## src/rtl/intt_coeff_streamer.sv

```systemverilog
// rtl/intt_coeff_streamer.sv - INTT coefficient read-out with final mod-q reduction and valid/ready streaming
// Optional feature macro: INTT_STREAM_CENTER_EN (centered two's-complement output when defined)
module intt_coeff_streamer #(
   parameter int N      = 256,
   parameter int ADDR_W = 8,
   parameter int DATA_W = 24,
   parameter int Q      = 8380417
) (
   input  logic              clk,
   input  logic              rst,
   input  logic              start,
   output logic              busy,
   output logic              done,
   output logic              mem_rd_en,
   output logic [ADDR_W-1:0] mem_A,
   input  logic [DATA_W-1:0] mem_Q,
   output logic              out_valid,
   input  logic              out_ready,
   output logic [DATA_W-1:0] out_data,
   output logic [ADDR_W-1:0] out_index,
   output logic              out_last
);
   localparam logic [DATA_W:0]   Q_X    = (DATA_W+1)'(Q);
   localparam logic [ADDR_W-1:0] LAST_A = ADDR_W'(N - 1);
`ifdef INTT_STREAM_CENTER_EN
   localparam logic [DATA_W-1:0] Q_W    = DATA_W'(Q);
   localparam logic [DATA_W-1:0] HALF_W = DATA_W'((Q - 1) / 2);
`endif

   typedef enum logic [1:0] {S_IDLE, S_RUN, S_DRAIN, S_DONE} state_t;

   state_t              state_q, state_d;
   logic [ADDR_W-1:0]   rd_addr_q, rd_addr_d;
   logic                inflight_q, inflight_d;
   logic [ADDR_W-1:0]   infl_addr_q, infl_addr_d;
   logic [ADDR_W-1:0]   fifo_idx_q  [2];
   logic [DATA_W-1:0]   fifo_data_q [2];
   logic                wr_ptr_q, wr_ptr_d;
   logic                rd_ptr_q, rd_ptr_d;
   logic [1:0]          count_q, count_d;

   logic                pop, push, credit_ok, issue, last_pop;
   logic [DATA_W:0]     diff;
   logic [DATA_W-1:0]   red, wr_data;

   // A read may only be issued if its returning word is guaranteed a FIFO slot
   assign pop       = out_valid & out_ready;
   assign push      = inflight_q;
   assign credit_ok = ({1'b0, count_q} + {2'b00, inflight_q}) < (3'd2 + {2'b00, pop});
   assign issue     = (state_q == S_RUN) && credit_ok;
   assign last_pop  = pop && (out_index == LAST_A);

   // Borrow out of the subtraction means mem_Q < Q
   assign diff = {1'b0, mem_Q} - Q_X;
   assign red  = diff[DATA_W] ? mem_Q : diff[DATA_W-1:0];
`ifdef INTT_STREAM_CENTER_EN
   assign wr_data = (red > HALF_W) ? (red - Q_W) : red;
`else
   assign wr_data = red;
`endif

   assign out_valid = (count_q != 2'd0);
   assign out_data  = fifo_data_q[rd_ptr_q];
   assign out_index = fifo_idx_q[rd_ptr_q];
   assign out_last  = out_valid && (out_index == LAST_A);

   always_ff @(posedge clk or posedge rst) begin
      if (rst) begin
         state_q <= S_IDLE;
      end else begin
         state_q <= state_d;
      end
   end

   always_comb begin
      state_d = state_q;
      case (state_q)
         S_IDLE:  if (start) state_d = S_RUN;
         S_RUN:   if (issue && (rd_addr_q == LAST_A)) state_d = S_DRAIN;
         S_DRAIN: if (last_pop) state_d = S_DONE;
         S_DONE:  state_d = S_IDLE;
         default: state_d = S_IDLE;
      endcase
   end

   always_comb begin
      busy      = (state_q != S_IDLE);
      done      = (state_q == S_DONE);
      mem_rd_en = issue;
      mem_A     = issue ? rd_addr_q : '0;
   end

   always_comb begin
      rd_addr_d = rd_addr_q;
      if ((state_q == S_IDLE) && start) begin
         rd_addr_d = '0;
      end else if (issue) begin
         rd_addr_d = rd_addr_q + ADDR_W'(1);
      end
      inflight_d  = issue;
      infl_addr_d = issue ? rd_addr_q : infl_addr_q;
      wr_ptr_d    = wr_ptr_q ^ push;
      rd_ptr_d    = rd_ptr_q ^ pop;
      count_d     = count_q + {1'b0, push} - {1'b0, pop};
   end

   always_ff @(posedge clk or posedge rst) begin
      if (rst) begin
         rd_addr_q   <= '0;
         inflight_q  <= 1'b0;
         infl_addr_q <= '0;
         wr_ptr_q    <= 1'b0;
         rd_ptr_q    <= 1'b0;
         count_q     <= 2'd0;
         for (int i = 0; i < 2; i++) begin
            fifo_idx_q[i]  <= '0;
            fifo_data_q[i] <= '0;
         end
      end else begin
         rd_addr_q   <= rd_addr_d;
         inflight_q  <= inflight_d;
         infl_addr_q <= infl_addr_d;
         wr_ptr_q    <= wr_ptr_d;
         rd_ptr_q    <= rd_ptr_d;
         count_q     <= count_d;
         if (push) begin
            fifo_idx_q[wr_ptr_q]  <= infl_addr_q;
            fifo_data_q[wr_ptr_q] <= wr_data;
         end
      end
   end

endmodule

```

## config.mk

```make
export PLATFORM = asap7
export DESIGN_NAME = intt_coeff_streamer
export DESIGN_NICKNAME = d
export VERILOG_FILES = /design/src/rtl/intt_coeff_streamer.sv
export SDC_FILE = /design/constraint.sdc
export NUM_CORES = 1
export LEC_CHECK = 0
export BUFFER_PORTS_ARGS = -buffer_cell BUFx2_ASAP7_75t_R
export CAP_MARGIN = 30
export CORE_MARGIN = 1
export CORE_UTILIZATION = 32
export CORNER = BC
export DETAILED_ROUTE_END_ITERATION = 8
export MAX_ROUTING_LAYER = M5
export PLACE_DENSITY = 0.5
export SETUP_SLACK_MARGIN = 30.0
export SLEW_MARGIN = 20
export SYNTH_ARGS = -nofsm -noshare
export SYNTH_HDL_FRONTEND = slang
export SYNTH_SLANG_ARGS = --single-unit
```

## constraint.sdc

```tcl
# times in ps, capacitances in fF
create_clock -name clk -period 170 [get_ports clk]
set_input_delay 25.5 -clock clk [delete_from_list [all_inputs] [get_ports clk]]
set_output_delay 25.5 -clock clk [all_outputs]
set_load 10 [all_outputs]
```

Word-level counts from Yosys, hierarchy flattened

Index checks and enable logic that the tools add are counted.
W data, S select, Z words.

$add $sub $neg: 6
$lt $le $gt $ge: 4
Equality and inequality tests: 8
Multiplexer cells: 20
Bitwise operators: 5
Reduce and logical (&&, ||, !) cells: 11

Operators with widths:

| operator                 | number |
|---|---|
| $mux W24                 | 5 |
| $mux W8                  | 7 |
| $bwmux W48               | 1 |
| $sub A24 B23 Y25 const B | 1 |
| $demux W24 S1            | 1 |
| $bwmux W16               | 1 |
| $eq A8 B8 Y1 const B     | 2 |
| $add A8 B1 Y8 const B    | 1 |
| $demux W8 S1             | 1 |
| $pmux W2 S4              | 1 |
| $logic_and A1 B1 Y1      | 6 |
| $mux W2                  | 3 |
| $reduce_bool A2 Y1       | 3 |
| $eq A2 B2 Y1 const B     | 2 |
| $ge A2 B2 Y1 const B     | 2 |
| $ne A2 B2 Y1 const B     | 2 |
| $not A1 Y2               | 2 |
| $add A2 B1 Y3            | 1 |
| $add A2 B1 Y3 const A    | 1 |
| $lt A3 B3 Y1             | 1 |
| $reduce_and A3 Y1        | 1 |
| $add A2 B1 Y2            | 1 |
| $eq A2 B1 Y1 const B     | 1 |
| $logic_not A2 Y1         | 1 |
| 5 further kinds          | 6 |

Register bits: 87
Input port bits: 28
Logic and storage cells: 65

Longest topological paths before layout

Gate-level depths: netlist of run 1.

Depth after elaboration: 8
Mapped depth: 8

Worst setup path after synthesis of run 1

No wires, ideal clock.

Path type: register to output
Start: reg inflight_q
End: out mem_A[3]
Data arrival time: 188.6 ps
Slack: -44.1 ps
Stages on the path, launching flop included: 8
Cell sequence: DFFASRHQNx1 BUFx3 AO21x1 AO22x2 NAND2x1 BUFx3 BUFx3 NOR2x1

Longest elaborated chain between the ends: 4

RTL lines:

| element                | line | text |
|---|---|---|
| start, declared        | 34   | `logic inflight_q, inflight_d;` |
| start signal, assigned | 121  | `inflight_q <= inflight_d;` |
| $add A2 B1 Y3          | 49   | `assign credit_ok = ({1'b0, count_q} + {2'b00, inflight_q}) < (3'd2 + {2'b00, pop});` |
| $lt A3 B3 Y1           | 49   |  |
| $logic_and A1 B1 Y1    | 50   | `assign issue = (state_q == S_RUN) && credit_ok;` |
| $mux W8                | 90   | `mem_A = issue ? rd_addr_q : '0;` |
| end, declared          | 15   | `output logic [ADDR_W-1:0] mem_A,` |

No other way between the ends.

Worst setup path in the final report of run 1

Start: reg rd_ptr_q
End: out out_last

Longest elaborated chain between the ends: 6

RTL lines:

| element                                    | line | text |
|---|---|---|
| start, declared                            | 39   | `logic rd_ptr_q, rd_ptr_d;` |
| start signal, assigned                     | 124  | `rd_ptr_q <= rd_ptr_d;` |
| $not A1 Y2 (not written as such)           | 64   | `assign out_index = fifo_idx_q[rd_ptr_q];` |
| $mux W8 (not written as such) (3 in a row) | 64   |  |
| $eq A8 B8 Y1                               | 65   | `assign out_last = out_valid && (out_index == LAST_A);` |
| $logic_and A1 B1 Y1                        | 65   |  |
| end, declared                              | 21   | `output logic out_last` |

No other way between the ends. The select of a mux whose other input is x is not followed.

==> results of run 1 <==
## stage by stage
stage / power [mW] / hold WS [ps]
after floorplan: 1.50 / 28.7
after global placement: 1.69 / 38.6
after detailed placement: 1.70 / 39.5
after CTS: 2.57 / 1.99
after global routing: 2.68 / 2.49
final: 2.61 / 2.27
## cells in the mapped netlist, types with 12 or more instances
library cell	count
DFFASRHQNx1	87
OA211x2	17
NOR2x1	16
XNOR2x2	18
AND2x2	61
OR4x1	12
BUFx2	19
INVx1	30
AND3x1	32
AOI21x1	64
NAND2x1	39
OA21x2	31
## power groups by stage
stage	Clock [mW]	Sequential, mW	Combinational [mW]
final	0.506	0.593	1.51
after global routing	0.534	0.594	1.56
after CTS	0.515	0.593	1.46
after detailed placement	0	0.621	1.08
after global placement	0	0.620	1.07
after floorplan	0	0.615	0.883
## how the worst max path moves through the flow
| stage | from | end | slack [ps] | cells after the start |
|---|---|---|---|---|
| after floorplan | inflight_q | mem_A[3] | -21 | 7 |
| after global placement | rd_ptr_q | out_last | -30 | 6 |
| after detailed placement | rd_ptr_q | out_last | -32 | 6 |
| after CTS | rd_ptr_q | out_last | -75 | 6 |
| after global routing | rd_ptr_q | out_last | -79 | 6 |
| final | rd_ptr_q | out_last | -69 | 6 |
## worst reg2reg max path, stage delays in order, from the launching register on
cell         delay, ps
DFFASRHQNx1         46
BUFx3               21
AO22x2              26
NAND2x2             13
BUFx6f              19
INVx5                8
BUFx6f              13
BUFx6f              12
XNOR2x2             20
AND2x2              14
## layer usage
metal,up-vias,part of all wire
M1,2281,-
M2,3452,0.41
M3,236,0.51
M4,50,0.052
M5,0,0.028
M6,0,0
M7,-,0
## state kept, by name, summed over array words and instances (netlist names)
register	count
count_q	2
fifo_data_q	48
fifo_idx_q	16
infl_addr_q	8
inflight_q	1
rd_addr_q	8
rd_ptr_q	1
state_q	2
wr_ptr_q	1
## repair_timing
action	CTS	global route
pin swaps	59	28
setup endpoints to repair	130	131
resized for setup	267	28
setup buffers	34	10
hold buffers	2	0
cloned	9	0
endpoints found under the hold margin	20	0
## logic make-up (layout without fill, tap and decap cells)
family | Yosys count | count (layout) | synth area share
AOI/OAI and AO/OA | 143 | 143 | 0.217
xor gates and xnor gates | 23 | 23 | 0.0486
buffers and inverters | 65 | 278 | 0.0584
DFF | 87 | 87 | 0.433
other | 1 | 87 | 0.000574
and+or+nand+nor | 197 | 198 | 0.242
## layout make-up
cell class	instances	area, sq um	area share
Tap cell	112	3.27	0.0280
Clock inverter	2	0.146	0.00125
Multi-Input combinational cell	364	44.5	0.381
Timing Repair Buffer	232	29.0	0.248
Tie cell	87	3.81	0.0326
Sequential cell	87	33.0	0.282
Clock buffer	14	1.65	0.0141
Inverter	30	1.50	0.0129
==> impl_results.md, run 1 <==
* Status: finished with violations
* Violated checks: negative setup slack
* Internal power at 1.57 mW
* CTS tree: done
* Clock skew at 2.92 ps
* Critical Path Sink Type: output pin
* GR Layer Usage M2 at 0.185
* Reg-to-Reg End: rd_addr_q[0]
* Total core area at 233 sq um
* Combinational fraction of design power at 0.579
* Top cells by area, synth: DFFASRHQNx1 (43%), AOI21x1 (9.8%), AND2x2 (7.0%), NAND2x1 (4.5%), OA21x2 (4.2%)
* Kind of critical path: reg -> out
* Most used flip-flop cell after synthesis: DFFASRHQNx1
* Pre-antenna DRT Iters at 3
* Setup Viol. Count Final at 99
* PD cells at 22300 nW/um^2
* Die area at ~300 sq um
* Die width at 17.4 microns
* H-tree depth at 3
* Avg WL per Cell at around 2.1 microns
* Cell taking the most area after synthesis: DFFASRHQNx1
* Power share of the sequential group at 0.227
* Switching power at 1.04 mW
* M4 Resource Use GR at 0.0168
* CTS clk-pin slew, worst paths at between 15 and 20 ps
* Via/cell ratio at between 6 and 7
* CTS buffer count at 9
* Global-route wire length before repair at between 3000 and 4000 microns
* Most frequent cells in the layout: BUFx6f (95), DFFASRHQNx1 (87), TIEHIx1 (87)
* Arrival @ worst endpoint at 214 ps
* Actual slew at the worst max-slew pin at between 100 and 150 ps
* Max Cap Viol at 0
* Worst-path cell chain: BUFx3 -> OR5x1 -> OAI21x1 -> AND5x2 -> AND2x4 -> BUFx12f
* Fillers at 1180
* Via Count at 6019
* Fin crit period at around 240 ps
* GRT Max-Usage Layer: M2
* Fin. Hold Viols at 0
* # port buffers at a little over 70
* Syn. warnings at 1
* Worst Path Required at 145 ps
* Largest net degree at the start of global routing at 58
* Vias in the first global route at 5819
* Leak at 93.7 nW
* Mapped cell area at 76.2 sq um
* Share of the synthesized area in the top cell type at 0.433
* Layout Cells excl Fill at around 930
* Setup WS pre-CTS at -31.8 ps
* Total track usage at 0.103
* Initial DRC Count at 112
* Share of layout cells above drive strength 1 at 0.543
* Final period utilization at 1.41
* Antenna Violating Nets Remaining at 0
* Cell count after placement at between 800 and 900
* CP startpoint kind: flop
* Fmax at 4180 MHz
* Launch point of the worst reg-to-reg path: count_q[1]
* Sw Ratio at 0.399
* Clk pwr share at 0.194
* Nets at about 840
* Initial Utilization at 0.327
* Most common cell after layout, fill and taps aside: BUFx6f
* Total congestion overflow at 0
* Post-route cell area at 117 sq um
* Area delta synth->final at 53.4%
* CP max stage cell: DFFASRHQNx1
* Sum of negative setup slack at -2662 ps
* Synth Instances at 516
* M2 wire length at 790 microns
* Max incr delay on CP at about 51 ps
* Placed Area at about 99 sq um
* Antenna Diode Count at 0
* Die Y-Extent at 17.4 microns
* DRC at 0
* M3 GRT Util at 0.164
* Final WL at 1940 microns
* Slew Viols, Final at 0
* Yosys cell types at 41
* Worst reg-to-reg path cell count at 9
* Clk Latency, worst-skew pair at 49 ps
* Core Util, Final at 0.502
* Clock Sinks at 87
* DR WL M4 at 101 microns
* Worst path top cell family by delay: simple AND/OR/NAND/NOR gates
* Cell row count at 56
* Sequential share of the synthesized area at 0.433
* RSZ-0062 raised after global routing: yes
* Crit-path max FO at 4
* Clock Root Buffer: BUFx4
* I/O pin total at 73
* R2R Setup Slk at -33 ps
* Register bit total from synthesis at 87
* Worst hold-check path type: in -> async
* M3 Routed Length at about 1000 microns
* Max-slew headroom at 0.586
* Worst Path Buf+Inv at 2
* Peak VDD IR at 8.14 mV
* Dpl hpwl at 1390 microns
* Placer Congestion at 0.609
* Ys async rst share at 1.00
* Clk buf depth at 2
* Fin worst setup slack at -69.3 ps
* Mean Syn Cell Area at 0.148 sq um
Note: power is estimated with default switching activity, not from simulation.
==> run 2, diff against run 1 <==
==> constraint.sdc (replaced) <==
# times in ps, capacitances in fF
create_clock -name clk -period 170 [get_ports clk]
set_input_delay 34 -clock clk [delete_from_list [all_inputs] [get_ports clk]]
set_output_delay 34 -clock clk [all_outputs]
set_load 10 [all_outputs]
==> run 2 against run 1 <==
The run still ends with negative setup slack unresolved. Register-to-register slack worse by 22 ps. Via count shrank 0.90%. Critical path depth unchanged. Critical path type unchanged. Critical endpoint unchanged. Largest cell class unchanged. Largest power group unchanged.
==> impl_results.md, run 2 (synthesis gave the netlist of run 1 again) <==
* Status: finished with violations (unchanged)
* Violated checks: negative setup slack (unchanged)
* Avg WL per Cell at 2.04 microns (was 2.09 microns)
* Area delta synth->final at 50.4% (was 53.4%)
* Hold endpoint: rd_addr_q[6]
* Crit path from: rd_ptr_q (unchanged)
* Vias in the first global route at 5728 (was 5819)
* H-tree depth at 3 (unchanged)
* Beginning of the worst hold path: start
* Max incr delay on CP at 54 ps (was 51 ps)
* Global-route wire length before repair at 3010 microns (was 3070 microns)
* Fin. Hold Viols at 0 (unchanged)
* Clk Latency, worst-skew pair at 51 ps (was 49 ps)
* Max reg flops at 48 (unchanged)
* Fin worst setup slack at -82.2 ps (was -69.3 ps)
* Slew Viols, Final at 0 (unchanged)
* Clk buf depth at 2 (unchanged)
* Final WL at 1900 microns (was 1940 microns)
* Cell depth of the worst min-delay path at 3
* Largest net degree at the start of global routing at 37 (was 58)
* Fin crit period at 252 ps (was 239 ps)
* Nets at 842 (was 839)
* Cell row count at 56 (unchanged)
* Worst reg-to-reg path cell count at 10 (was 9)
* Total core area at 233 sq um (unchanged)
* RSZ-0062 raised after global routing: yes (unchanged)
* Die width at 17.4 microns (unchanged)
* Fmax at 3960 MHz (was 4180 MHz)
* Die area at 304 sq um (unchanged)
* PD cells at 20500 nW/um^2 (was 22300 nW/um^2)
* Actual slew at the worst max-slew pin at 62.3 ps (was 132 ps)
* Via Count at 5965 (was 6019)
* Placer Congestion at 0.609 (about the same)
* Total track usage at 0.101 (was 0.103)
* Share of layout cells above drive strength 1 at 0.542 (was 0.543)
* DRC at 0 (unchanged)
* Placed Area at 99.0 sq um (was 98.6 sq um)
* Most common cell after layout, fill and taps aside: BUFx3 (was BUFx6f)
* Peak VDD IR at 7.62 mV (was 8.14 mV)
* Total congestion overflow at 0 (unchanged)
* Antenna Diode Count at 0 (unchanged)
* Cell count after placement at 859 (was 857)
* Fillers at 1195 (was 1180)
* Critical Path Sink Type: output pin (unchanged)
* Arrival @ worst endpoint at 218 ps (was 214 ps)
* Crit-path max FO at 8 (was 4)
* Max Cap Viol at 0 (unchanged)
* Setup WS pre-CTS at -36.0 ps (was -31.8 ps)
* CP startpoint kind: flop (unchanged)
* Clock Sinks at 87 (unchanged)
* R2R Setup Slk at -55 ps (was -33 ps)
* Dpl hpwl at 1360 microns (was 1390 microns)
* Die Y-Extent at 17.4 microns (unchanged)
* CTS tree: done (unchanged)
* Initial Utilization at 0.327 (unchanged)
* Worst Path Required at 136 ps (was 145 ps)
* # port buffers at 72 (unchanged)
* Post-route cell area at 115 sq um (was 117 sq um)
* Layout Cells excl Fill at 931 (was 928)
* Max-slew headroom at 0.805 (was 0.586)
* Initial DRC Count at 97 (was 112)
* Final period utilization at 1.48 (was 1.41)
* Worst hold-check path type: in -> reg (was in -> async)
* CTS buffer count at 9 (unchanged)
* Biggest regs: fifo_data_q x48, fifo_idx_q x16 (unchanged)
* Clock skew at 3.74 ps (was 2.92 ps)
* CTS clk-pin slew, worst paths at 23 ps (was 20 ps)
* Antenna Violating Nets Remaining at 0 (unchanged)
* Multi-input logic area at 44.3 sq um (was 44.5 sq um)
* Reg-to-Reg End: state_q[0] (was rd_addr_q[0])
* Worst-path cell chain: BUFx6f -> NAND2x1 -> OA21x2 -> AND5x2 -> AND2x4 -> BUFx12f (was BUFx3 -> OR5x1 -> OAI21x1 -> AND5x2 -> AND2x4 -> BUFx12f)
* Kind of critical path: reg -> out (unchanged)
* Total area of sequential cells at 33.0 sq um (unchanged)
* I/O pin total at 73 (unchanged)
* Launch point of the worst reg-to-reg path: inflight_q (was count_q[1])
* Largest reg by FF count: fifo_data_q (unchanged)
* Pre-antenna DRT Iters at 3 (unchanged)
* Most frequent cells in the layout: BUFx3 (109), DFFASRHQNx1 (87), TIEHIx1 (87) (was BUFx6f (95), DFFASRHQNx1 (87), TIEHIx1 (87))
* CP max stage cell: DFFASRHQNx1 (unchanged)
* Via/cell ratio at 6.41 (was 6.49)
* Clock Root Buffer: BUFx4 (unchanged)
* Leak at 89.7 nW (was 93.7 nW)
* Setup Viol. Count Final at 106 (was 99)
run 2: layout make-up:
type	count	area share
Sequential cell	87	0.288
Clock inverter	7	0.0102
Inverter	30	0.0131
Clock buffer	9	0.00802
Multi-Input combinational cell	364	0.387
Timing Repair Buffer	235	0.232
Tie cell	87	0.0332
Tap cell	112	0.0285
run 2: worst max-delay path by stage:
stage,to,cells after the start,slack [ps]
2_1_floorplan,rd_addr_q[1],7,-27
3_3_place_gp,out_last,6,-34
3_5_place_dp,out_last,6,-36
4_1_cts,out_last,6,-84
5_1_grt,out_last,6,-91
6_report,out_last,6,-82
run 2: through the flow:
step	TNS, ps	utilization	hold WS, ps	total power [mW]
2_1_floorplan	-563	-	37.2	1.50
3_3_place_gp	-1836	0.425	38.7	1.70
3_5_place_dp	-1924	0.425	39.0	1.70
4_1_cts	-3358	0.473	0.636	2.31
5_1_grt	-4481	0.492	4.48	2.42
6_report	-3700	0.492	7.08	2.34
run 2: power breakdown:
group	switching, mW	total (mW)	internal (mW)
Clock	0.327	0.491	0.164
Combinational	0.717	1.26	0.541
Sequential	0.0130	0.594	0.581
Total	1.06	2.34	1.29
run 2: per-layer routing:
metal / global-route usage / wire (microns) / up-vias / share of wire
M1: - / - / 2287 / -
M2: 0.187 / 807 / 3388 / 0.42
M3: 0.154 / 928 / 239 / 0.49
M4: 0.0167 / 110 / 51 / 0.058
M5: 0.0207 / 53 / 0 / 0.028
M6: - / 0 / 0 / 0
M7: - / 0 / - / 0
run 2: repair_timing:
action,in CTS,in global routing
pin swaps,46,22
setup buffers,22,24
endpoints found under the setup margin,128,132
resized for setup,169,37
hold buffers,0,1
hold endpoints to repair,0,8
cloned,8,1
run 2: critical path, delay by kind of cell, from the launching register on:
kind                   cells  cell delay, ps
flip-flops                 1              54
AND/OR/NAND/NOR            3              56
buffers and inverters      2              36
AO/OA/AOI/OAI              1              19
==> run 3, diff against run 2 <==
--- a/config.mk
+++ b/config.mk
@@ -7,12 +7,13 @@
 export LEC_CHECK = 0
 export BUFFER_PORTS_ARGS = -buffer_cell BUFx2_ASAP7_75t_R
 export CAP_MARGIN = 30
-export CORE_MARGIN = 1
+export CELL_PAD_IN_SITES_DETAIL_PLACEMENT = 2
+export CELL_PAD_IN_SITES_GLOBAL_PLACEMENT = 2
 export CORE_UTILIZATION = 32
 export CORNER = BC
 export DETAILED_ROUTE_END_ITERATION = 8
 export MAX_ROUTING_LAYER = M5
-export PLACE_DENSITY = 0.5
+export PLACE_DENSITY = 0.68
 export SETUP_SLACK_MARGIN = 30.0
 export SLEW_MARGIN = 20
 export SYNTH_ARGS = -nofsm -noshare
==> run 3 against run 2 <==
The run still ends with negative setup slack unresolved. Non-clock buffer count fell by 3. Wire length is 18% higher. Clock skew grew 1.3 ps. Final cell count decreased by 0.32%. Register-to-register slack worse by 13 ps. Clock power about the same. Sequential share of layout area fell by 0.38 points. Worst setup slack worse by 4.2 ps.
==> impl_results.md, run 3 (synthesis gave the netlist of run 1 again) <==
* Biggest regs: fifo_data_q x48, fifo_idx_q x16 (unchanged)
* Clock Root Buffer: BUFx4 (unchanged)
* CP max stage cell: DFFASRHQNx1 (unchanged)
* CTS buffer count at 9 (unchanged)
* Dpl hpwl at 1520 microns (was 1360 microns)
* Fin worst setup slack at -86.4 ps (was -82.2 ps)
* Fillers at 1384 (was 1195)
* Slew Viols, Final at 0 (unchanged)
* Fin. Hold Viols at 0 (unchanged)
* Critical Path Sink Type: output pin (unchanged)
* R2R Setup Slk at -69 ps (was -55 ps)
* Initial DRC Count at 112 (was 97)
* # port buffers at 72 (unchanged)
* Setup Viol. Count Final at 116 (was 106)
* Critical Path Sink: out_last (unchanged)
* Power share of the sequential group at 0.242 (was 0.253)
* M2 wire length at 914 microns (was 807 microns)
* Internal power at 1.37 mW (was 1.29 mW)
* Clk pwr share at 0.199 (was 0.210)
* Max-slew headroom at 0.796 (was 0.805)
* Largest reg by FF count: fifo_data_q (unchanged)
* Via Count at 6176 (was 5965)
* Final WL at 2240 microns (was 1900 microns)
* Worst reg-to-reg path cell count at 11 (was 10)
* Via/cell ratio at 6.66 (was 6.41)
* Total core area at 233 sq um (unchanged)
* I/O pin total at 73 (unchanged)
* Placer Congestion at 0.618 (was 0.609)
* Critical path depth at 6 (unchanged)
* DR WL M4 at 117 microns (was 110 microns)
* Switching power at 1.08 mW (was 1.06 mW)
* Die area at 304 sq um (unchanged)
* Initial Utilization at 0.327 (unchanged)
* Kind of critical path: reg -> out (unchanged)
* H-tree depth at 3 (unchanged)
* Worst-path cell chain: BUFx6f -> NAND2x1 -> OA21x2 -> AND5x2 -> AND2x4 -> BUFx12f (unchanged)
* DRC at 0 (unchanged)
* Sw Ratio at 0.440 (was 0.451)
* RSZ-0062 raised after global routing: yes (unchanged)
* Area delta synth->final at 52.3% (was 50.4%)
* Clk Latency, worst-skew pair at 52 ps (was 51 ps)
* Reg-to-Reg End: state_q[1] (was state_q[0])
* Fin crit period at 256 ps (was 252 ps)
* Die Y-Extent at 17.4 microns (unchanged)
* Crit path from: rd_ptr_q (unchanged)
* Crit-path max FO at 7 (was 8)
* Leak at 92.8 nW (was 89.7 nW)
* Fmax at 3900 MHz (was 3960 MHz)
* Layout Cells excl Fill at 928 (was 931)
* Nets at 839 (was 842)
* Worst path top cell family by delay: simple AND/OR/NAND/NOR gates (unchanged)
* Clock Sinks at 87 (unchanged)
* Launch point of the worst reg-to-reg path: inflight_q (unchanged)
* Total track usage at 0.115 (was 0.101)
* Violated checks: negative setup slack (unchanged)
* Largest net degree at the start of global routing at 39 (was 37)
* Vias in the first global route at 6225 (was 5728)
* Most frequent cells in the layout: DFFASRHQNx1 (87), TIEHIx1 (87), BUFx3 (85) (was BUFx3 (109), DFFASRHQNx1 (87), TIEHIx1 (87))
* Pre-antenna DRT Iters at 4 (was 3)
* Worst hold-check path type: in -> reg (unchanged)
* Arrival @ worst endpoint at 222 ps (was 218 ps)
* Status: finished with violations (unchanged)
* Combinational fraction of design power at 0.558 (was 0.537)
* Final period utilization at 1.51 (was 1.48)
* CTS tree: done (unchanged)
* Setup WS pre-CTS at -37.0 ps (was -36.0 ps)
* PD cells at 21100 nW/um^2 (was 20500 nW/um^2)
* Avg WL per Cell at 2.41 microns (was 2.04 microns)
* Total congestion overflow at 0 (unchanged)
* CP startpoint kind: flop (unchanged)
* Peak VDD IR at 10.1 mV (was 7.62 mV)
* Global-route wire length before repair at 3400 microns (was 3010 microns)
* Clock skew at 5.02 ps (was 3.74 ps)
* CTS clk-pin slew, worst paths at 25 ps (was 23 ps)
* Share of layout cells above drive strength 1 at 0.531 (was 0.542)
* M3 Routed Length at 1160 microns (was 928 microns)
* Actual slew at the worst max-slew pin at 65.3 ps (was 62.3 ps)
* Worst Path Buf+Inv at 2 (unchanged)
* Antenna Violating Nets Remaining at 0 (unchanged)
* Max Cap Viol at 0 (unchanged)
* Max reg flops at 48 (unchanged)
* Cell row count at 56 (unchanged)
* Clk buf depth at 2 (unchanged)
* Cell count after placement at 853 (was 859)
* Max incr delay on CP at 55 ps (was 54 ps)
* Die width at 17.4 microns (unchanged)
* Tot Pwr at 2.45 mW (was 2.34 mW)
* Antenna Diode Count at 0 (unchanged)
* Worst Path Required at 136 ps (about the same)
[run 3: cell count changes in the layout (fill, tap and decap cells not counted), moves of 2 or more]
cell,previous run,this run
AND2x4,44,46
BUFx6f,71,83
NAND2x2,26,18
BUFx2,36,28
BUFx12f,13,20
INVx5,4,7
BUFx3,109,85
AND2x2,17,15
BUFx4f,6,15
NAND2x1,13,21
[run 3: cell type report]
cell class | count | area [sq um] | share of cell area
multi-input cells | 364 | 43.8 | 0.378
clock buffers | 9 | 0.919 | 0.00791
clock inverters | 7 | 0.948 | 0.00817
inverters | 30 | 1.52 | 0.0131
flip-flops and latches | 87 | 33.0 | 0.284
tie cells | 87 | 3.81 | 0.0328
repair buffers | 232 | 28.8 | 0.248
well taps | 112 | 3.27 | 0.0281
[run 3: metrics by stage]
step	area, sq um	hold slack (ps)	util	setup TNS [ps]
finish	116	7.97	0.499	-4146
global placement	98.1	39.5	0.422	-2063
detailed placement	98.1	39.6	0.422	-2300
global route	116	6.94	0.499	-4780
CTS	113	6.35	0.485	-3354
floorplan	84.9	37.2	-	-563
[run 3: how the worst min path moves through the flow]
stage | startpoint | to | slack [ps] | cells after the start
2_1_floorplan | mem_Q[22] | fifo_data_q[22] | 37 | 2
3_3_place_gp | fifo_data_q[46] | fifo_data_q[46] | 40 | 1
3_5_place_dp | fifo_data_q[42] | fifo_data_q[42] | 40 | 1
4_1_cts | start | rd_addr_q[6] | 6 | 3
5_1_grt | start | rd_addr_q[6] | 7 | 3
6_report | start | rd_addr_q[6] | 8 | 3
[run 3: worst register-to-register path, stage delays in order, from the launching register on]
cell and delay, ps:
DFFASRHQNx1 52, AO21x1 21, AO22x2 25, NAND2x2 10, BUFx6f 18, BUFx6f 16
BUFx6f 11, BUFx6f 12, BUFx6f 13, OR3x1 26, BUFx3 18, OAI21x1 5
[run 3: timing repair]
action                                  4_1_cts  5_1_grt
gates cloned                                  8        0
setup buffers                                35       14
endpoints found under the setup margin      128      131
endpoints found under the hold margin         7        0
hold buffers                                  2        0
gates resized for setup                     232       45
pin swaps                                    49       10
[run 3: layer usage]
metal	up-vias	part of all wire	GRT usage
M1	2281	-	-
M2	3593	0.41	0.205
M3	252	0.52	0.188
M4	50	0.052	0.0169
M5	0	0.021	0.0183
M6	0	0	-
M7	-	0	-
[run 3: power by group through the flow]
stage	clock (mW)	combinational (mW)	sequential (mW)
after detailed placement	0	1.09	0.612
after global routing	0.517	1.41	0.595
after global placement	0	1.08	0.612
after floorplan	0	0.886	0.614
after CTS	0.495	1.28	0.594
final	0.489	1.37	0.595
